## config.mk

```make
export PLATFORM = ihp-sg13g2
export DESIGN_NAME = rv_mem_arbiter
export DESIGN_NICKNAME = d
export VERILOG_FILES = /design/src/rtl/rv_mem_arbiter_pkg.sv /design/src/rtl/rv_mem_arbiter_pick.sv /design/src/rtl/rv_mem_arbiter.sv
export SDC_FILE = /design/constraint.sdc
export NUM_CORES = 1
export LEC_CHECK = 0
export BUFFER_PORTS_ARGS = -buffer_cell sg13g2_buf_1
export CORE_UTILIZATION = 40
export CTS_CLUSTER_SIZE = 7
export DETAILED_ROUTE_END_ITERATION = 8
export PLACE_DENSITY = 0.7
export SYNTH_ARGS = -nofsm -noshare
export SYNTH_HDL_FRONTEND = slang
export SYNTH_HIERARCHICAL = 1
export SYNTH_SLANG_ARGS = --single-unit
export TNS_END_PERCENT = 5
```

## constraint.sdc

```tcl
create_clock -name clk -period 3.9 [get_ports clk]
set_clock_uncertainty 0.15 [all_clocks]
set_input_delay 0 -clock clk [delete_from_list [all_inputs] [get_ports clk]]
set_output_delay 0 -clock clk [all_outputs]
set_load 0.01 [all_outputs]
```

## src/rtl/rv_mem_arbiter_pkg.sv

```systemverilog
// Shared types and defaults for the rv_pl unified-memory arbiter.
package rv_mem_arbiter_pkg;

  localparam int unsigned AW_DEF           = 32;
  localparam int unsigned DW_DEF           = 32;
  localparam int unsigned MAX_D_STREAK_DEF = 4;
  localparam int unsigned TIMEOUT_DEF      = 64;
  localparam logic [31:0] ERR_DATA_DEF     = 32'hDEADBEEF;

  typedef enum logic [1:0] {
    ST_IDLE   = 2'd0,
    ST_ISSUE  = 2'd1,
    ST_WAIT_R = 2'd2,
    ST_DONE   = 2'd3
  } state_e;

  typedef enum logic {
    OWN_I = 1'b0,
    OWN_D = 1'b1
  } owner_e;

  // Bits needed to hold the values 0..max_val.
  function automatic int unsigned cnt_w(input int unsigned max_val);
    return (max_val < 2) ? 1 : $clog2(max_val + 1);
  endfunction

endpackage

```

## src/rtl/rv_mem_arbiter_pick.sv

```systemverilog
// Priority select between fetch and data requesters; data wins unless its
// consecutive-grant streak has starved a pending fetch.
module rv_mem_arbiter_pick
  import rv_mem_arbiter_pkg::*;
#(
  parameter int unsigned MAX_D_STREAK = MAX_D_STREAK_DEF
) (
  input  logic   clk,
  input  logic   rst,
  input  logic   sample,
  input  logic   i_req,
  input  logic   d_req,
  output logic   grant_valid,
  output owner_e grant_owner
);

  localparam int unsigned SW = cnt_w(MAX_D_STREAK);

  logic [SW-1:0] streak;
  logic          streak_full;

  // Combinational grant decision, only consumed while the FSM is idle.
  always_comb begin
    streak_full = (streak == SW'(MAX_D_STREAK));
    grant_valid = i_req | d_req;
    grant_owner = OWN_I;
    if (d_req && !(i_req && streak_full)) begin
      grant_owner = OWN_D;
    end
  end

  // Streak only grows while a fetch is being held off.
  always_ff @(posedge clk or posedge rst) begin
    if (rst) begin
      streak <= '0;
    end else if (sample) begin
      if (!i_req || grant_owner == OWN_I) begin
        streak <= '0;
      end else begin
        streak <= streak + SW'(1);
      end
    end
  end

endmodule

```

## src/rtl/rv_mem_arbiter.sv

```systemverilog
// Single-outstanding arbiter sharing one memory port between fetch and data,
// with a watchdog that turns a hung memory into an error completion.
module rv_mem_arbiter
  import rv_mem_arbiter_pkg::*;
#(
  parameter int unsigned AW           = AW_DEF,
  parameter int unsigned DW           = DW_DEF,
  parameter int unsigned MAX_D_STREAK = MAX_D_STREAK_DEF,
  parameter int unsigned TIMEOUT      = TIMEOUT_DEF,
  parameter logic [DW-1:0] ERR_DATA   = DW'(ERR_DATA_DEF)
) (
  input  logic            clk,
  input  logic            rst,
  input  logic            i_req,
  input  logic [AW-1:0]   i_addr,
  output logic [DW-1:0]   i_rdata,
  output logic            i_done,
  input  logic            d_req,
  input  logic            d_we,
  input  logic [DW/8-1:0] d_be,
  input  logic [AW-1:0]   d_addr,
  input  logic [DW-1:0]   d_wdata,
  output logic [DW-1:0]   d_rdata,
  output logic            d_done,
  output logic            m_valid,
  output logic            m_we,
  output logic [DW/8-1:0] m_be,
  output logic [AW-1:0]   m_addr,
  output logic [DW-1:0]   m_wdata,
  input  logic            m_ready,
  input  logic            m_rvalid,
  input  logic [DW-1:0]   m_rdata,
  output logic            busy,
  output logic            err
);

  localparam int unsigned BW  = DW / 8;
  localparam int unsigned WDW = cnt_w(TIMEOUT);

  state_e          state, state_nx;
  owner_e          own, own_nx;
  logic [WDW-1:0]  wd, wd_nx;
  logic            wd_expired;

  logic            m_valid_nx, m_we_nx;
  logic [BW-1:0]   m_be_nx;
  logic [AW-1:0]   m_addr_nx;
  logic [DW-1:0]   m_wdata_nx;
  logic [DW-1:0]   i_rdata_nx, d_rdata_nx, rdata_val;
  logic            i_done_nx, d_done_nx, err_nx;
  logic            complete, load_rdata, timeout;

  logic            grant_valid;
  owner_e          grant_owner;

  rv_mem_arbiter_pick #(
    .MAX_D_STREAK(MAX_D_STREAK)
  ) u_pick (
    .clk        (clk),
    .rst        (rst),
    .sample     (state == ST_IDLE),
    .i_req      (i_req),
    .d_req      (d_req),
    .grant_valid(grant_valid),
    .grant_owner(grant_owner)
  );

  // Next-state and next-output logic; the m_* registers double as the payload latch.
  always_comb begin
    state_nx   = state;
    own_nx     = own;
    wd_nx      = wd;
    m_valid_nx = m_valid;
    m_we_nx    = m_we;
    m_be_nx    = m_be;
    m_addr_nx  = m_addr;
    m_wdata_nx = m_wdata;
    i_rdata_nx = i_rdata;
    d_rdata_nx = d_rdata;
    i_done_nx  = 1'b0;
    d_done_nx  = 1'b0;
    err_nx     = err;
    complete   = 1'b0;
    load_rdata = 1'b0;
    timeout    = 1'b0;
    rdata_val  = m_rdata;
    wd_expired = (wd >= WDW'(TIMEOUT - 1));

    unique case (state)
      ST_IDLE: begin
        wd_nx = '0;
        if (grant_valid) begin
          own_nx     = grant_owner;
          state_nx   = ST_ISSUE;
          m_valid_nx = 1'b1;
          if (grant_owner == OWN_D) begin
            m_we_nx    = d_we;
            m_be_nx    = d_be;
            m_addr_nx  = d_addr;
            m_wdata_nx = d_wdata;
          end else begin
            m_we_nx    = 1'b0;
            m_be_nx    = '0;
            m_addr_nx  = i_addr;
            m_wdata_nx = '0;
          end
        end
      end
      ST_ISSUE: begin
        wd_nx = wd + WDW'(1);
        if (m_valid && m_ready) begin
          m_valid_nx = 1'b0;
          if (m_we) begin
            state_nx = ST_DONE;
            complete = 1'b1;
          end else begin
            state_nx = ST_WAIT_R;
          end
        end else if (wd_expired) begin
          timeout = 1'b1;
        end
      end
      ST_WAIT_R: begin
        wd_nx = wd + WDW'(1);
        if (m_rvalid) begin
          state_nx   = ST_DONE;
          complete   = 1'b1;
          load_rdata = 1'b1;
        end else if (wd_expired) begin
          timeout = 1'b1;
        end
      end
      ST_DONE: begin
        state_nx = ST_IDLE;
      end
      default: begin
        state_nx = ST_IDLE;
      end
    endcase

    // Watchdog: abandon the command and complete with error data.
    if (timeout) begin
      m_valid_nx = 1'b0;
      err_nx     = 1'b1;
      state_nx   = ST_DONE;
      complete   = 1'b1;
      load_rdata = !m_we;
      rdata_val  = ERR_DATA;
    end

    if (complete) begin
      if (own == OWN_D) begin
        d_done_nx = 1'b1;
        if (load_rdata) begin
          d_rdata_nx = rdata_val;
        end
      end else begin
        i_done_nx = 1'b1;
        if (load_rdata) begin
          i_rdata_nx = rdata_val;
        end
      end
    end
  end

  always_ff @(posedge clk or posedge rst) begin
    if (rst) begin
      state   <= ST_IDLE;
      own     <= OWN_I;
      wd      <= '0;
      m_valid <= 1'b0;
      m_we    <= 1'b0;
      m_be    <= '0;
      m_addr  <= '0;
      m_wdata <= '0;
      i_rdata <= '0;
      d_rdata <= '0;
      i_done  <= 1'b0;
      d_done  <= 1'b0;
      busy    <= 1'b0;
      err     <= 1'b0;
    end else begin
      state   <= state_nx;
      own     <= own_nx;
      wd      <= wd_nx;
      m_valid <= m_valid_nx;
      m_we    <= m_we_nx;
      m_be    <= m_be_nx;
      m_addr  <= m_addr_nx;
      m_wdata <= m_wdata_nx;
      i_rdata <= i_rdata_nx;
      d_rdata <= d_rdata_nx;
      i_done  <= i_done_nx;
      d_done  <= d_done_nx;
      busy    <= (state_nx != ST_IDLE);
      err     <= err_nx;
    end
  end

endmodule
```

==> flow_metrics.tcl <==
set metrics [dict create \
    port_buffers 276 \
    rrSetupSlack_ps 1850 \
    path_max_fanout 7 \
    initial_core_util_pct 40.5 \
    power_frac_clock_pct 27.6 \
    firstDrtPassIters 4 \
    p_sw_share_pct 25.8 \
    rsz0062_at_grt "no" \
    gp_congestion 0.650 \
    syn-num-nets 911 \
    postRouteAntennaNets 0 \
    critPathMaxStageDelay_ps 390 \
    clkTransAtPathRegs_ps 30 \
    clk_latency_ps 370 \
    ir_worst_vdd_v 0.00375 \
    path_class "reg2reg" \
    holdCritPathClass "in2reg" \
    routedWlPerCell_um 27.2 \
    grt_pass1_wl_mm 53.3 \
    synth_seq_area_share_pct 57.4 \
    postSynthCellCount 772 \
    max_slew.worst_pin.slew_ps 319 \
    post-synth-top-count-cell "dfrbpq_1" \
    p_seq_share_pct 47.5 \
    internal_power_uw 4710 \
    final_area_mm2 0.0189 \
    grt_max_degree 17 \
    setup.worst_path.end_class "flip-flop" \
    worstPathCellList "nor2b_2 > nand3_1 > and2_1 > buf_1 > buf_1 > buf_1 > buf_1 > nor2b_1 > a21oi_1 > dlygate4sd3_1 > o21ai_1" \
    cts_max_path_buffers 3 \
    wl_metal2_mm 16.8 \
    leakagePower_uw 0.973 \
    synthTopCellsByArea "dfrbpq_1, o21ai_1, nand2_1" \
    cap_viol_max_count 0 \
    ys.flop_type "dfrbpq_1" \
    dp_hpwl_mm 24.7 \
    multi_input_area_mm2 0.00481 \
    cts_resized 0 \
    drc_errors 0 \
    layout-drive-gt1-share_pct 4.65 \
    p_comb_share_pct 24.8 \
    slew_violations 0 \
    hp-start "d_wdata[12]" \
    slew_headroom_pct 87.3 \
    p_per_area_mw_per_mm2 336 \
    dr_wl_metal4_mm 1.63 \
    seqCellArea_mm2 0.00740 \
    p_switching_uw 1640 \
    dp.cells 1086 \
    min_to "m_wdata[12]" \
    fillers 1576 \
    vias 7408 \
    netlist-cell-type-count 34 \
    timing.fmax_ghz 0.487 \
    yosysTopAreaCellShare_pct 57.4 \
    drtIter0Drc 488 \
    syn2layout_area_growth_pct 46.7 \
    synth_warnings 4 \
    final.setup.tns_ps 0 \
    finalSetupViolations 0 \
    r2r-start "u_pick/streak[2]" \
    layout.nets 1421 \
    slowest_stage "dlygate4sd3_1" \
    via_per_inst 5.75 \
    wl_metal3_mm 16.7 \
    syn_area_mm2 0.0129 \
    power_uw 6350 \
    die_w_um 214 \
    arrival_ps 2140 \
    start_kind "flip-flop" \
    crit_family "buffers and inverters" \
    outcome "finished, violations left" \
    die_h_um 214 \
    worstHoldPathCells 4 \
    holdWs_ps 32.7 \
    htree_levels 5 \
    path_buf_inv 5 \
    synth_common_cells "dfrbpq_1, o21ai_1, nand2_1, a21oi_1, nor2_1" \
    wirelength_mm 35.1 \
    hold_viol_final 0 \
    r2r_cells 11 \
    tritoncts "done" \
    die_area_mm2 0.0460 \
    avgSynthCellArea_um2 16.7 \
    postPlaceCellArea_mm2 0.0150 \
    rr_endpoint "m_addr[13]" \
    num_tap_cells 0 \
    drv_fanout 1 \
    synth_top_area_cell "dfrbpq_1" \
    grt_antenna_before_repair 0 \
    track_usage_pct 10.1 \
    fp.coreArea_mm2 0.0318 \
    grt-ovfl-total 0 \
    grt_pass1_vias 7628 \
    fin_crit_ps 2050 \
    top_layer "Metal4" \
    synth.ff_latch_count 151 \
    diodes 0 \
    violations "max-fanout violations" \
    fin_cells 1289 \
    numCtsBuffers 49 \
    crit_required_ps 3980 \
    io_pins 277 \
    root_buffer "buf_8" \
    row_count 47 \
    clkSinkCount 151 \
    critPathMostFrequentCell "buf_1" \
    min_period_over_period_pct 52.7 \
]
area by class of cell:
| cell class | count | share of cell area (%) |
|---|---|---|
| inverter | 8 | 0.240 |
| timing repair buffer | 520 | 26.9 |
| sequential | 151 | 39.1 |
| clock buffer | 49 | 7.96 |
| multi-input combinational | 552 | 25.5 |
| clock inverter | 9 | 0.259 |
cells in the final DEF, fill, tap and decap left out, drive strengths merged:
cell type    Yosys  final
buf             61    424
dfrbpq         151    151
dlygate4sd3      0    145
o21ai          137    137
nand2          127    127
a21oi           89     89
nor2            60     60
nor2b           36     36
nand2b          27     27
or2             27     27
a22oi           17     17
inv              8     17
and2             6      6
nand3            5      5
nor3             4      4
a21o             3      3
or3              2      2
nand3b           2      2
xnor2            2      2
xor2             2      2
nand4            2      2
nor4             2      2
and4             1      1
mux2             1      1
per-stage QoR:
step                worst slack (ps)  utilization, %
floorplan                       1020               -
global placement                2170            47.1
detailed placement              2110            47.1
CTS                             1880            59.4
global route                    1700            59.4
finish                          1850            59.4
cells by family after synthesis:
kind of cell,count (synthesis),synth area share (%)
simple gates,301,19.1
compound gates,246,17.6
flops,151,57.4
buf+inv,69,5.20
xor+xnor,4,0.451
mux,1,0.141
power groups by stage:
stage	sequential [µW]	clock [µW]	combinational, µW
5_1_grt	3070	1850	1740
3_3_place_gp	3030	0	1360
2_1_floorplan	3080	0	829
6_report	3020	1760	1580
3_5_place_dp	3030	0	1410
4_1_cts	3020	1780	1550
sequential cells by signal, indices dropped and copies added, names as in the netlist:
| signal | cells |
|---|---|
| state | 2 |
| m_be | 4 |
| m_valid | 1 |
| m_we | 1 |
| busy | 1 |
| m_wdata | 32 |
| i_done | 1 |
| err | 1 |
| m_addr | 32 |
| d_rdata | 32 |
| wd | 7 |
| u_pick/streak | 3 |
| i_rdata | 32 |
| own | 1 |
| d_done | 1 |
worst min-delay path, delay by kind of cell:
family	cells	cell delay, ps
simple gates	1	40
buf+inv	2	430
compound gates	1	50
routing by layer:
metal	vias up	track usage [%]
Metal1	3736	-
Metal2	3406	24.0
Metal3	266	16.6
Metal4	0	0.356
Metal5	-	0
worst max-delay path by stage:
stage,slack (ps),cells after the start,end,startpoint
final,1850,11,m_addr[13],u_pick/streak[2]
after global routing,1700,11,m_addr[13],u_pick/streak[2]
after CTS,1880,11,m_addr[13],u_pick/streak[2]
after detailed placement,2110,7,i_rdata[27],state[1]
after global placement,2170,10,m_wdata[12],state[0]
after floorplan,1020,1,busy,rst
repair_timing:
action	in CTS	in global routing
hold endpoints to repair	149	0
setup buffers	0	0
hold buffers	145	0
Note: power is estimated with default switching activity, not from simulation.
